===== src/rtl/ctl_hogar_pkg.sv =====
// rtl/ctl_hogar_pkg.sv - shared command opcodes and gate state encoding
package ctl_hogar_pkg;

  localparam logic [1:0] OP_OPEN  = 2'b00;
  localparam logic [1:0] OP_CLOSE = 2'b01;
  localparam logic [1:0] OP_STOP  = 2'b10;
  localparam logic [1:0] OP_SYS   = 2'b11;

  localparam logic [1:0] SYS_LIGHT     = 2'b00;
  localparam logic [1:0] SYS_ARM       = 2'b01;
  localparam logic [1:0] SYS_DISARM    = 2'b10;
  localparam logic [1:0] SYS_CLOSE_ALL = 2'b11;

  localparam logic [2:0] ST_STOPPED = 3'd0;
  localparam logic [2:0] ST_OPENING = 3'd1;
  localparam logic [2:0] ST_OPEN    = 3'd2;
  localparam logic [2:0] ST_CLOSING = 3'd3;
  localparam logic [2:0] ST_CLOSED  = 3'd4;
  localparam logic [2:0] ST_DEAD    = 3'd5;
  localparam logic [2:0] ST_FAULT   = 3'd6;

endpackage


===== src/rtl/canal_porton.sv =====
// rtl/canal_porton.sv - one gate FSM with motor timeout and reversal dead-time
module canal_porton
  import ctl_hogar_pkg::*;
#(
  parameter int T_MOTOR = 1000,
  parameter int T_DEAD  = 4
) (
  input  logic clk,
  input  logic rst,
  input  logic cmd_open_i,
  input  logic cmd_close_i,
  input  logic cmd_stop_i,
  input  logic abierto_i,
  input  logic cerrado_i,
  output logic motor_abrir_o,
  output logic motor_cerrar_o,
  output logic falla_o
);

  localparam int TMAX = (T_MOTOR > T_DEAD) ? T_MOTOR : T_DEAD;
  localparam int CW   = $clog2(TMAX + 1);
  localparam logic [CW-1:0] MOTOR_LAST = CW'(T_MOTOR - 1);
  localparam logic [CW-1:0] DEAD_LAST  = CW'(T_DEAD - 1);

  logic [2:0]    state_q, state_d;
  logic [CW-1:0] cnt_q, cnt_d;
  logic          rev_open_q, rev_open_d;
  logic          abrir_q, cerrar_q, falla_q;

  // One counter serves both the motion timeout and the dead-time; it is cleared on every entry.
  always_comb begin
    state_d    = state_q;
    cnt_d      = cnt_q + CW'(1);
    rev_open_d = rev_open_q;
    if (abierto_i && cerrado_i) begin
      state_d = ST_FAULT;
    end else if (state_q == ST_FAULT) begin
      if (cmd_stop_i) state_d = ST_STOPPED;
    end else if (cmd_stop_i) begin
      state_d = ST_STOPPED;
    end else begin
      case (state_q)
        ST_STOPPED, ST_OPEN, ST_CLOSED: begin
          if (state_q == ST_STOPPED && abierto_i) begin
            state_d = ST_OPEN;
          end else if (state_q == ST_STOPPED && cerrado_i) begin
            state_d = ST_CLOSED;
          end else if (cmd_open_i && !abierto_i) begin
            state_d = ST_OPENING;
            cnt_d   = '0;
          end else if (cmd_close_i && !cerrado_i) begin
            state_d = ST_CLOSING;
            cnt_d   = '0;
          end
        end
        ST_OPENING: begin
          if (abierto_i) begin
            state_d = ST_OPEN;
          end else if (cnt_q == MOTOR_LAST) begin
            state_d = ST_FAULT;
          end else if (cmd_close_i) begin
            state_d    = ST_DEAD;
            cnt_d      = '0;
            rev_open_d = 1'b0;
          end
        end
        ST_CLOSING: begin
          if (cerrado_i) begin
            state_d = ST_CLOSED;
          end else if (cnt_q == MOTOR_LAST) begin
            state_d = ST_FAULT;
          end else if (cmd_open_i) begin
            state_d    = ST_DEAD;
            cnt_d      = '0;
            rev_open_d = 1'b1;
          end
        end
        ST_DEAD: begin
          if (cnt_q == DEAD_LAST) begin
            cnt_d = '0;
            if (rev_open_q) state_d = abierto_i ? ST_OPEN : ST_OPENING;
            else            state_d = cerrado_i ? ST_CLOSED : ST_CLOSING;
          end
        end
        default: state_d = ST_STOPPED;
      endcase
    end
  end

  always_ff @(posedge clk) begin
    if (rst) begin
      state_q    <= ST_STOPPED;
      cnt_q      <= '0;
      rev_open_q <= 1'b0;
      abrir_q    <= 1'b0;
      cerrar_q   <= 1'b0;
      falla_q    <= 1'b0;
    end else begin
      state_q    <= state_d;
      cnt_q      <= cnt_d;
      rev_open_q <= rev_open_d;
      abrir_q    <= (state_d == ST_OPENING);
      cerrar_q   <= (state_d == ST_CLOSING);
      falla_q    <= (state_d == ST_FAULT);
    end
  end

  assign motor_abrir_o  = abrir_q;
  assign motor_cerrar_o = cerrar_q;
  assign falla_o        = falla_q;

endmodule


===== src/rtl/control_porton_multi.sv =====
// rtl/control_porton_multi.sv - remote command decode, gate channels, light timer and alarm latch
module control_porton_multi
  import ctl_hogar_pkg::*;
#(
  parameter int N_CH    = 2,
  parameter int T_MOTOR = 1000,
  parameter int T_DEAD  = 4,
  parameter int T_LUZ   = 500
) (
  input  logic            clk,
  input  logic            rst,
  input  logic [3:0]      rx_data,
  input  logic            rx_valid,
  input  logic [N_CH-1:0] final_carrera_abierto,
  input  logic [N_CH-1:0] final_carrera_cerrado,
  input  logic            luz_switch,
  input  logic            sensor,
  output logic [N_CH-1:0] motor_abrir,
  output logic [N_CH-1:0] motor_cerrar,
  output logic [N_CH-1:0] falla,
  output logic            luz,
  output logic            alarma
);

  localparam int LW = $clog2(T_LUZ + 1);
  localparam logic [LW-1:0] LUZ_LOAD = LW'(T_LUZ);

  logic [1:0] op, sub;
  logic       sys_cmd, cmd_light, cmd_arm, cmd_disarm, cmd_close_all;

  assign op            = rx_data[3:2];
  assign sub           = rx_data[1:0];
  assign sys_cmd       = rx_valid && (op == OP_SYS);
  assign cmd_light     = sys_cmd && (sub == SYS_LIGHT);
  assign cmd_arm       = sys_cmd && (sub == SYS_ARM);
  assign cmd_disarm    = sys_cmd && (sub == SYS_DISARM);
  assign cmd_close_all = sys_cmd && (sub == SYS_CLOSE_ALL);

  // Channel numbers at or above N_CH match no instance and are dropped silently.
  for (genvar g = 0; g < N_CH; g++) begin : g_canal
    logic hit;
    assign hit = rx_valid && (sub == 2'(g));
    canal_porton #(
      .T_MOTOR(T_MOTOR),
      .T_DEAD (T_DEAD)
    ) u_canal (
      .clk           (clk),
      .rst           (rst),
      .cmd_open_i    (hit && (op == OP_OPEN)),
      .cmd_close_i   ((hit && (op == OP_CLOSE)) || cmd_close_all),
      .cmd_stop_i    (hit && (op == OP_STOP)),
      .abierto_i     (final_carrera_abierto[g]),
      .cerrado_i     (final_carrera_cerrado[g]),
      .motor_abrir_o (motor_abrir[g]),
      .motor_cerrar_o(motor_cerrar[g]),
      .falla_o       (falla[g])
    );
  end

  logic          toggle_q, toggle_d;
  logic          armed_q, armed_d;
  logic          alarma_q, alarma_d;
  logic          sensor_q;
  logic [LW-1:0] luz_cnt_q, luz_cnt_d;
  logic          luz_q;

  // An arm command counts as armed in its own cycle so a present intruder trips the very next cycle.
  always_comb begin
    toggle_d = toggle_q ^ cmd_light;
    armed_d  = armed_q;
    alarma_d = alarma_q;
    if (cmd_disarm) begin
      armed_d  = 1'b0;
      alarma_d = 1'b0;
    end else begin
      if (cmd_arm) armed_d = 1'b1;
      if ((armed_q || cmd_arm) && sensor) alarma_d = 1'b1;
    end
    if (sensor && !sensor_q)    luz_cnt_d = LUZ_LOAD;
    else if (luz_cnt_q != '0)   luz_cnt_d = luz_cnt_q - LW'(1);
    else                        luz_cnt_d = luz_cnt_q;
  end

  always_ff @(posedge clk) begin
    if (rst) begin
      toggle_q  <= 1'b0;
      armed_q   <= 1'b0;
      alarma_q  <= 1'b0;
      sensor_q  <= 1'b0;
      luz_cnt_q <= '0;
      luz_q     <= 1'b0;
    end else begin
      toggle_q  <= toggle_d;
      armed_q   <= armed_d;
      alarma_q  <= alarma_d;
      sensor_q  <= sensor;
      luz_cnt_q <= luz_cnt_d;
      luz_q     <= (luz_switch ^ toggle_d) | (luz_cnt_d != '0);
    end
  end

  assign luz    = luz_q;
  assign alarma = alarma_q;

endmodule


===== config.mk =====
export PLATFORM = ihp-sg13g2
export DESIGN_NAME = control_porton_multi
export DESIGN_NICKNAME = d
export VERILOG_FILES = /design/src/rtl/ctl_hogar_pkg.sv /design/src/rtl/canal_porton.sv /design/src/rtl/control_porton_multi.sv
export SDC_FILE = /design/constraint.sdc
export NUM_CORES = 1
export LEC_CHECK = 0
export ABC_CLOCK_PERIOD_IN_PS = 2600
export BUFFER_PORTS_ARGS = -buffer_cell sg13g2_buf_4
export CAP_MARGIN = 20
export CORE_AREA = 18 18 131 134
export DETAILED_ROUTE_END_ITERATION = 8
export DIE_AREA = 0 0 149 152
export MAX_ROUTING_LAYER = Metal4
export PLACE_DENSITY = 0.73
export SKIP_LAST_GASP = 1
export SLEW_MARGIN = 20
export SYNTH_ARGS = -nofsm -noshare
export SYNTH_HDL_FRONTEND = slang
export SYNTH_SLANG_ARGS = --single-unit

===== constraint.sdc =====
create_clock -name clk -period 2.6 [get_ports clk]
set_input_delay 0.13 -clock clk [delete_from_list [all_inputs] [get_ports clk]]
set_output_delay 0.13 -clock clk [all_outputs]
set_load 0.005 [all_outputs]

## After elaboration in Yosys (flattened, before gate mapping)

Cells that the tools add are included.
Widths: inputs -> output; s select.

- Register bits after elaboration: 48
- Input port bits: 13
- Output and inout port bits: 8
- Logic and storage cells: 200

- Reduce and logical (&&, ||, !) cells: 46
- Add/subtract/negate cells: 3
- Mux-type cells: 84
- Bitwise gates (word level): 9
- Eq/ne operators: 40

Operators by type and width:

| kind | number |
|---|---|
| $mux 10 | 28 |
| $mux 3 | 34 |
| $pmux 10 s4 | 2 |
| $logic_and 1x1->1 | 25 |
| $eq 3x3->1 const B | 8 |
| $pmux 3 s4 | 2 |
| $add 10x1->10 const B | 2 |
| $eq 10x10->1 const B | 2 |
| $eq 10x2->1 const B | 2 |
| $reduce_and 10->1 | 2 |
| $eq 3x2->1 const B | 6 |
| $mux 9 | 2 |
| $reduce_bool 9->1 | 2 |
| $ne 2x2->1 const B | 8 |
| $eq 3x1->1 const B | 4 |
| $mux 1 | 12 |
| $sub 9x1->9 const B | 1 |
| $eq 2x2->1 const B | 4 |
| $ne 2x1->1 const B | 4 |
| $logic_not 3->1 | 2 |
| $not 1->1 | 6 |
| $reduce_or 3->1 | 2 |
| $logic_not 1->1 | 5 |
| $eq 2x1->1 const B | 2 |
| other kinds (8) | 15 |

## Longest topological paths before layout

Gate-level depths: netlist of the first run.

- Word-level depth: 14
- Gate-level depth with buffers: 8
- Gate-level depth less buffers: 7

## Cells and area by module

A second synthesis of the first run with hierarchy kept.

- Cell total of the unflattened synthesis: 361
- Area total of the unflattened synthesis: 5388.7 sq um

Modules (own cells, without submodules):

| module | instances | cells each | sequential area each (sq um) | area each (sq um) |
|---|---|---|---|---|
| canal_porton (g_canal[1].u_canal) | 1 | 137 | 832.8 | 2053.8 |
| canal_porton (g_canal[0].u_canal) | 1 | 136 | 832.8 | 1965.0 |
| control_porton_multi | 1 | 88 | 685.8 | 1369.9 |

## Worst setup path before layout of the first run

No wires, ideal clock.

- Kind: reg2reg
- Start point: register g_canal[1].u_canal.cnt_q[0]
- End point: register g_canal[1].u_canal.falla_q
- Path buffers: 0
- Setup time: 124 ps
- Arrival time: 1085 ps
- Path slack: 1391 ps
- Data required time: 2476 ps
- Period minus slack after synthesis: 1209 ps
- Cell stages (with the launch flop): 8
- Cells stage by stage: dfrbpq_1 > nand3_1 > nor4_2 > o21ai_1 > a221oi_1 > or4_1 > nand2_1 > a21oi_1

- Cells in the longest elaborated chain, start to end: 8
- Elaborated cells on any way between the ends: 12
- Classes of those cells: eq/ne (3); mux (9)

Ends and longest elaborated chain:

| element | RTL line | source |
|---|---|---|
| from (decl) | canal_porton.sv:26 | `logic [CW-1:0] cnt_q, cnt_d;` |
| from (signal assigned) | canal_porton.sv:100 | `cnt_q <= cnt_d;` |
| $eq 10x10->1 | canal_porton.sv:59, canal_porton.sv:70 |  |
| $mux 3, on equally long branches | canal_porton.sv:70, canal_porton.sv:59 |  |
| $mux 3, on equally long branches | canal_porton.sv:68, canal_porton.sv:57 |  |
| $pmux 3 s4 (*) | canal_porton.sv:42 | `case (state_q)` |
| $mux 3 (*) | canal_porton.sv:39 | `end else if (cmd_stop_i) begin` |
| $mux 3 (*) | canal_porton.sv:37 | `end else if (state_q == ST_FAULT) begin` |
| $mux 3 (*) | canal_porton.sv:35 | `if (abierto_i && cerrado_i) begin` |
| $eq 3x3->1 (*) | canal_porton.sv:104 | `falla_q <= (state_d == ST_FAULT);` |
| to (signal assigned) | canal_porton.sv:104 |  |
| to (decl) | canal_porton.sv:28 | `logic abrir_q, cerrar_q, falla_q;` |

Every way passes the cells marked *; elsewhere a longest branch is shown, timed or not.
A chain may end at the register's enable or synchronous reset.

## Worst setup path after layout of the first run

Ends and elaborated chain as after synthesis.

==> impl_metrics.toml, run 1 <==
[global_route]
grt_pass1_vias = 2625
use_metal3_pct = 9.03
gr-usage-metal4_pct = 0
gr-max-usage-layer = "Metal2"
grt_max_degree = 9
use_metal2_pct = 13.9
grt-ovfl-total = 0
track_usage_pct = 7.75
grt_pass1_wl_um = 14900
antenna_found_initial = 0

[clock_tree]
cts.repair.resized = 0
htree_levels = 3
ctsHoldBuffers = 0
cts_tree = "done"
cts-buffers-inserted = 9
cts.sinks = 48
clkLatencyLatePin_ps = 230
root_buffer = "buf_4"
clk_pin_slew_worst_paths_ps = 50
cts_setup_buffers = 0
clockBufferDepth = 2

[drt]
drt_wl_total_um = 8800
first_pass_iters = 4
wl_metal3_um = 3980
vias = 2663
wl_metal2_um = 4420
routedWlPerCell_um = 19.5
drt_iter0_drc = 206
drtAntennaViolNets = 0
routed-wl-metal4_um = 399
drc_errors = 0
vias_per_cell = 5.89

[placement]
placed_cell_area_um2 = 6090
gp_congestion = 0.573
place_hpwl_um = 7010
placed_cells = 443
io_buffer_count = 20

[floorplan]
die_h_um = 152
core_um2 = 12700
fp-row-count = 30
dieWidth_um = 149
io_pins = 21
die_area_um2 = 22600
taps = 0
start_util_pct = 43.6

[worst_setup_path]
cp_max_fo = 7
endpoint_kind = "register"
crit_type = "register to register"
critical_path_arrival_ps = 1550
r2r_start = "g_canal[1].u_canal.cnt_q[0]"
worst_r2r_path_depth = 7
rr_endpoint = "g_canal[1].u_canal.falla_o"
cp.required_ps = 2700
rrSetupSlack_ps = 1160
worstSetupStartpointType = "register"

[synthesis]
ys_top_cells_by_count = "dfrbpq_1, a21oi_1, nor3_1"
synthCells = 382
synth_top_area_cell = "dfrbpq_1"
synthesis.area_um2 = 5550
yosysUniqueCellTypes = 33
synth_warnings = 1
synth_top_area_share_pct = 42.4
synth_top_flop_cell = "dfrbpq_1"
synth.most_common_cell = "dfrbpq_1"
yosys-top-cells-area = "dfrbpq_1, a21oi_1, nor3_1, o21ai_1, nand2_1"
synth.yosys.seq_area_share_pct = 42.4
ys_ff_latch = 48
syn_avg_cell_area_um2 = 14.5

[sta]
period_needed_ps = 1440
max_freq_ghz = 0.694
hold_violations = 0
drv_fanout = 0
finClkSkew_ps = 5.93
timing.final.crit_share_pct = 55.4
max_slew_margin_pct = 85.0
tightest_slew_ps = 375
finalSetupTns_ps = 0
drv_slew = 0
setup_violations = 0
rsz0062_at_grt = "false"

[min_path]
hp-start = "rst"
holdPathEnd = "g_canal[1].u_canal.rev_open_q"
hold_class = "input pin to register"
holdPathStages = 2

[power_and_ir_drop]
p_leak_nw = 427
power.density_nw_per_um2 = 250
total_power_w = 0.00156
peakVddDrop_mv = 3.31

[finish]
n_antenna_cell = 0
stdcell_count = 452
regArea_um2 = 2350
drive_gt1_share_pct = 8.19
area_growth_pct = 12.0
final_area_um2 = 6220
fillers = 777
final_nets = 467
fin_util_pct = 48.8
multi_input_area_um2 = 2850

[status]
outcome = "complete, no violations"

[job]
cap_violations = 0
==> layer usage <==
metal	up-vias	share of wire [%]
Metal3	76	45
Metal2	1137	50
Metal4	0	4.5
Metal1	1450	-
Metal5	-	0
==> worst max path at each step <==
stage	start	endpoint	slack, ps	depth (start not counted)
4_1_cts	g_canal[1].u_canal.cnt_q[0]	g_canal[1].u_canal.falla_o	1170	7
6_report	g_canal[1].u_canal.cnt_q[0]	g_canal[1].u_canal.falla_o	1160	7
2_1_floorplan	g_canal[1].u_canal.cnt_q[0]	g_canal[1].u_canal.falla_o	1390	7
3_5_place_dp	rx_data[1]	g_canal[1].u_canal.cnt_q[8]	1130	9
3_3_place_gp	rx_data[0]	g_canal[0].u_canal.cnt_q[9]	1130	9
5_1_grt	g_canal[0].u_canal.cnt_q[6]	g_canal[0].u_canal.motor_abrir_o	1010	7
==> through the flow <==
step / hold slack, ps / setup slack, ps
6_report: 48.0 / 1160
5_1_grt: 22.3 / 1010
4_1_cts: 33.4 / 1170
3_5_place_dp: 282 / 1130
3_3_place_gp: 282 / 1130
2_1_floorplan: 220 / 1390
==> cell families (layout without fill, tap and decap cells) <==
kind of cell              Yosys count  count (layout)  synth area share, %
and+or+nand+nor                   188             188                 32.0
AOI/OAI and AO/OA                  76              76                 13.4
DFF                                48              48                 42.4
buffers and inverters              46              69                 6.11
xor gates and xnor gates           23              23                 6.01
other                               1              48                0.131
==> area by class of cell <==
cell class | count | area share (%)
multi-input cells | 287 | 45.9
clock buffers | 9 | 2.10
inverters | 25 | 2.19
tie cells | 48 | 5.60
flip-flops and latches | 48 | 37.8
repair buffers | 35 | 6.42
==> registers in the layout, summed over array words and instances (netlist names) <==
signal,count
alarma,1
armed_q,1
g_canal.u_canal.cnt_q,20
g_canal.u_canal.falla_o,2
g_canal.u_canal.motor_abrir_o,2
g_canal.u_canal.motor_cerrar_o,2
g_canal.u_canal.rev_open_q,2
g_canal.u_canal.state_q,6
luz,1
luz_cnt_q,9
sensor_q,1
toggle_q,1
==> placed cells by master, fill, tap and decap left out, types with 2 or more instances in the layout <==
master    count
buf_4        29
buf_1        15
tiehi        48
nor2b_1      12
a221oi_1      5
inv_1        25
or2_1         8
nor3_1       30
nand3_1      11
a21oi_1      34
nand4_1       5
and3_1        6
nor4_2        3
nand3b_1      7
dfrbpq_1     48
or4_1         3
nor2_1       28
and4_1        2
nand2b_1     13
nor3_2        2
xor2_1       11
nor4_1       14
and2_1       12
o21ai_1      29
a22oi_1       3
a21o_1        4
xnor2_1      12
nand2_1      29
==> worst max-delay path: stages, from the launching register on <==
cell	delay, ps
dfrbpq_1	240
nand3_1	190
nor4_2	350
o21ai_1	130
a221oi_1	140
or4_1	140
nand2_1	60
a21oi_1	60
==> where the power goes <==
part | switching [W] | internal, W
registers | 0.0000255 | 0.00105
clock network | 0.000155 | 0.000127
logic | 0.000115 | 0.0000846
Power figures use the tool's default switching activity.
==> inputs of run 2 (changes only) <==
ABC_CLOCK_PERIOD_IN_PS = 1350   (was 2600)
clock period = 1.35 ns   (was 2.6 ns; I/O delays follow)
==> run 2 against run 1 <==
Net effect: via count increased by 4.7%; largest power group unchanged; die area stayed put; highest routed layer unchanged; core utilization up 2.0 points; flip-flop and latch count unchanged; global-route usage grew 0.39 points; routed wire length is 9.3% higher; clock skew up 1.3 ps; maximum frequency up 10%.
==> impl_metrics.toml, run 2 (synthesis results as in run 1) <==
[status]
outcome = "complete, no violations"

[floorplan]
io_pins = 21
dieWidth_um = 149
start_util_pct = 43.6
core_um2 = 12700
taps = 0
die_h_um = 152
die_area_um2 = 22600
fp-row-count = 30

[finish]
drive_gt1_share_pct = 11.6
final_common_cell = "tiehi"
fillers = 763
regArea_um2 = 2360
largest_reg_flops = 20
final_nets = 491
regMostFlops = "g_canal.u_canal.cnt_q"
area_growth_pct = 16.6
n_antenna_cell = 0
final_cell_mix = "tiehi, dfrbpq_1, a21oi_1"
reg.largest.list = "g_canal.u_canal.cnt_q: 20 flops, luz_cnt_q: 9 flops, g_canal.u_canal.state_q: 6 flops"
multi_input_area_um2 = 2890

[sta]
rsz0062_at_grt = "true"
finClkSkew_ps = 7.23
max_freq_ghz = 0.763
tightest_slew_ps = 299
hold_violations = 0
period_needed_ps = 1310
finalSetupTns_ps = 0
timing.final.crit_share_pct = 97.0
drv_fanout = 0
setup_ws_ps = 40.2
drv_slew = 0
max_slew_margin_pct = 88.1
setup_violations = 0

[power_and_ir_drop]
swShare_pct = 19.3
p_leak_nw = 415
pwr-share-seq_pct = 68.1
power.density_nw_per_um2 = 469
total_power_w = 0.00303
combinationalPowerShare_pct = 13.8
p_sw_w = 0.000587
internal-power_w = 0.00245
clkPwrFrac_pct = 18.1
peakVddDrop_mv = 6.68

[placement]
gp_congestion = 0.575
io_buffer_count = 20
place_ws_ps = -56.9
place_hpwl_um = 7510

[drt]
vias_per_cell = 5.86
first_pass_iters = 4
vias = 2788
drtAntennaViolNets = 0
drt_iter0_drc = 237
drc_errors = 0
drt_wl_total_um = 9620
routedWlPerCell_um = 20.2

[global_route]
grt_pass1_vias = 2783
use_metal3_pct = 9.03
grt_max_degree = 9
antenna_found_initial = 0
gr-usage-metal4_pct = 0.396
grt-ovfl-total = 0
use_metal2_pct = 14.8
track_usage_pct = 8.15
grt_pass1_wl_um = 15800
gr-max-usage-layer = "Metal2"

[worst_setup_path]
slowest_delay_ps = 250
crit_type = "register to register"
cp.required_ps = 1450
worstSetupStartpointType = "register"
cp_num_buf_inv = 1
endpoint_kind = "register"
path_cells = "and3_1, and4_2, nor2b_1, nor4_1, nand3_1, buf_2, nand3b_1, a21oi_1"
cp_max_fo = 6
cpMaxStageDelayCell = "and4_2"
cp_top_family = "simple AND/OR/NAND/NOR gates"
critical_path_arrival_ps = 1410

[clock_tree]
clockBufferDepth = 2
clk_pin_slew_worst_paths_ps = 50
cts_tree = "done"
cts.sinks = 48
clkLatencyLatePin_ps = 230
cts-buffers-inserted = 9
htree_levels = 3
root_buffer = "buf_4"

[job]
cap_violations = 0

[min_path]
hold_class = "input pin to register"
## run 2: cell count changes in the layout (fill, tap and decap cells not counted), sizes merged
cell	delta
dlygate4sd3	+2
buf	+22
## run 2: layout make-up
class                           count  area share (%)
Clock buffer                        9            2.02
Inverter                           25            2.10
Multi-Input combinational cell    287            44.6
Sequential cell                    48            36.5
Tie cell                           48            5.38
Timing Repair Buffer               59            9.45
## run 2: worst paths after layout
kind / startpoint / endpoint / slack (ps) / cells after the start
worst max-delay path: g_canal[0].u_canal.cnt_q[2] / g_canal[0].u_canal.falla_o / 40 / 8
worst min-delay path: rst / g_canal[1].u_canal.rev_open_q / 20 / 2
worst max register to register: g_canal[0].u_canal.cnt_q[2] / g_canal[0].u_canal.falla_o / 40 / 8
worst min register to register: luz_cnt_q[0] / luz_cnt_q[0] / 330 / 1
## run 2: per-layer routing
metal	share of wire (%)	vias to the layer above	wire length, um
Metal1	-	1495	-
Metal3	42	64	4050
Metal4	3.2	0	312
Metal2	55	1229	5260
Metal5	0	-	0
## run 2: per-stage QoR
step | cell area [um2] | instances | hold slack [ps] | util, %
3_3_place_gp | 6210 | 459 | 234 | 48.7
4_1_cts | 6370 | 470 | 1.72 | 50.0
2_1_floorplan | 5890 | 429 | 158 | -
6_report | 6470 | 476 | 18.9 | 50.8
5_1_grt | 6470 | 476 | 1.31 | 50.8
3_5_place_dp | 6210 | 459 | 239 | 48.7
## run 2: what timing repair did
item	4_1_cts	5_1_grt
gates resized for setup	0	12
hold buffers	1	1
setup buffers	1	5
endpoints found under the hold margin	2	2
endpoints found under the setup margin	2	14
pin swaps	1	6
## run 2: power by group through the flow
stage          registers, W  logic (W)  clock network, W
2_1_floorplan       0.00207   0.000299                 0
3_3_place_gp        0.00209   0.000388                 0
3_5_place_dp        0.00209   0.000397                 0
4_1_cts             0.00206   0.000403          0.000580
5_1_grt             0.00207   0.000471          0.000626
6_report            0.00207   0.000418          0.000551
==> inputs of run 3 (changes only) <==
CELL_PAD_IN_SITES_DETAIL_PLACEMENT = 1   (was unset)
CELL_PAD_IN_SITES_GLOBAL_PLACEMENT = 1   (was unset)
PLACE_DENSITY = unset   (was 0.73)
PLACE_DENSITY_LB_ADDON = 0.1   (was unset)
==> run 3 against run 2 <==
Net effect: largest cell class unchanged; clock power up 3%; combinational power is 5.5% higher; clock skew is 0.82 ps higher; sequential power hardly changed; highest routed layer unchanged.
==> impl_metrics.toml, run 3 (synthesis results as in run 1) <==
[sta]
hold_violations = 0
max_freq_ghz = 0.768
setup_violations = 0
tightest_slew_ps = 324
period_needed_ps = 1300
timing.final.crit_share_pct = 96.5
rsz0062_at_grt = "true"
finClkSkew_ps = 8.05
drv_fanout = 0
finalSetupTns_ps = 0
drv_slew = 0
max_slew_margin_pct = 87.1

[worst_setup_path]
cp.required_ps = 1470
cp_max_fo = 4
crit_type = "register to register"
endpoint_kind = "register"
worstSetupStartpointType = "register"
critical_path_arrival_ps = 1420

[finish]
regMostFlops = "g_canal.u_canal.cnt_q"
reg.largest.list = "g_canal.u_canal.cnt_q: 20 flops, luz_cnt_q: 9 flops, g_canal.u_canal.state_q: 6 flops"
stdcell_count = 484
n_antenna_cell = 0
final_nets = 499
largest_reg_flops = 20
final_common_cell = "tiehi"
fin_util_pct = 51.1
final_cell_mix = "tiehi, dfrbpq_1, buf_1"
drive_gt1_share_pct = 10.5
final_area_um2 = 6500
area_growth_pct = 17.1

[clock_tree]
root_buffer = "buf_4"
cts-buffers-inserted = 9
htree_levels = 3
clockBufferDepth = 2
cts.sinks = 48
cts_tree = "done"
clk_pin_slew_worst_paths_ps = 50
clkLatencyLatePin_ps = 230

[floorplan]
start_util_pct = 43.6
dieWidth_um = 149
taps = 0
die_area_um2 = 22600
io_pins = 21
die_h_um = 152
fp-row-count = 30
core_um2 = 12700

[drt]
drc_errors = 0
routedWlPerCell_um = 22.3
vias_per_cell = 5.76
drt_iter0_drc = 154
routed-wl-metal4_um = 180
wl_metal3_um = 4190
drtAntennaViolNets = 0
first_pass_iters = 4
vias = 2790
wl_metal2_um = 6420
drt_wl_total_um = 10800

[status]
outcome = "complete, no violations"

[global_route]
antenna_found_initial = 0
grt_max_degree = 9
grt-ovfl-total = 0
track_usage_pct = 9.25
grt_pass1_vias = 3009
grt_pass1_wl_um = 17800

[placement]
placed_cells = 470
placed_cell_area_um2 = 6290
place_hpwl_um = 8500
gp_congestion = 0.566
io_buffer_count = 20

[min_path]
hold_class = "input pin to register"

[power_and_ir_drop]
p_leak_nw = 365
peakVddDrop_mv = 6.68
power.density_nw_per_um2 = 472

[job]
cap_violations = 0
-- run 3: per-stage QoR --
step | hold WS (ps) | setup slack, ps | total power, W
final | 75.6 | 47.5 | 0.00307
after global routing | 80.0 | -78.8 | 0.00322
after CTS | 75.8 | 7.07 | 0.00308
after detailed placement | 235 | -16.8 | 0.00251
after global placement | 232 | 44.4 | 0.00249
after floorplan | 158 | 141 | 0.00237
-- run 3: worst max-delay path, cell delays in order (launching register included) --
cell and delay [ps]:
dfrbpq_1 220, nor4_1 170, nand4_1 230, o21ai_1 140
o21ai_1 100, o21ai_1 170, inv_1 80, and3_1 90
-- run 3: layer usage --
metal	part of all wire [%]	GRT usage, %
Metal5	0	-
Metal4	1.7	0.0991
Metal3	39	9.79
Metal2	59	17.7
-- run 3: area by class of cell --
| cell class | instances | area [um2] |
|---|---|---|
| fill | 934 | 6230 |
| inverter | 25 | 136 |
| clock buffer | 9 | 131 |
| sequential | 48 | 2360 |
| tie | 48 | 348 |
| multi-input combinational | 287 | 2870 |
| timing repair buffer | 67 | 655 |
-- run 3: path summary, 6_finish.rpt --
kind                                     from                                to  slack, ps  depth (start not counted)
hold reg to reg   g_canal[0].u_canal.cnt_q[2]       g_canal[0].u_canal.cnt_q[2]        310                          2
hold / removal                            rst     g_canal[1].u_canal.state_q[2]         80                          4
setup reg to reg  g_canal[1].u_canal.cnt_q[5]  g_canal[1].u_canal.motor_abrir_o         50                          7
setup / recovery  g_canal[1].u_canal.cnt_q[5]  g_canal[1].u_canal.motor_abrir_o         50                          7
-- run 3: power breakdown --
group / internal, W / total (W) / switching [W]
sequential: 0.00202 / 0.00206 / 0.0000412
combinational: 0.000190 / 0.000441 / 0.000251
clock: 0.000246 / 0.000568 / 0.000322
-- run 3: timing repair --
action / CTS / global route
hold buffers: 1 / 0
hold endpoints to repair: 2 / 0
resized for setup: 0 / 12
setup buffers: 0 / 4
endpoints found under the setup margin: 0 / 17
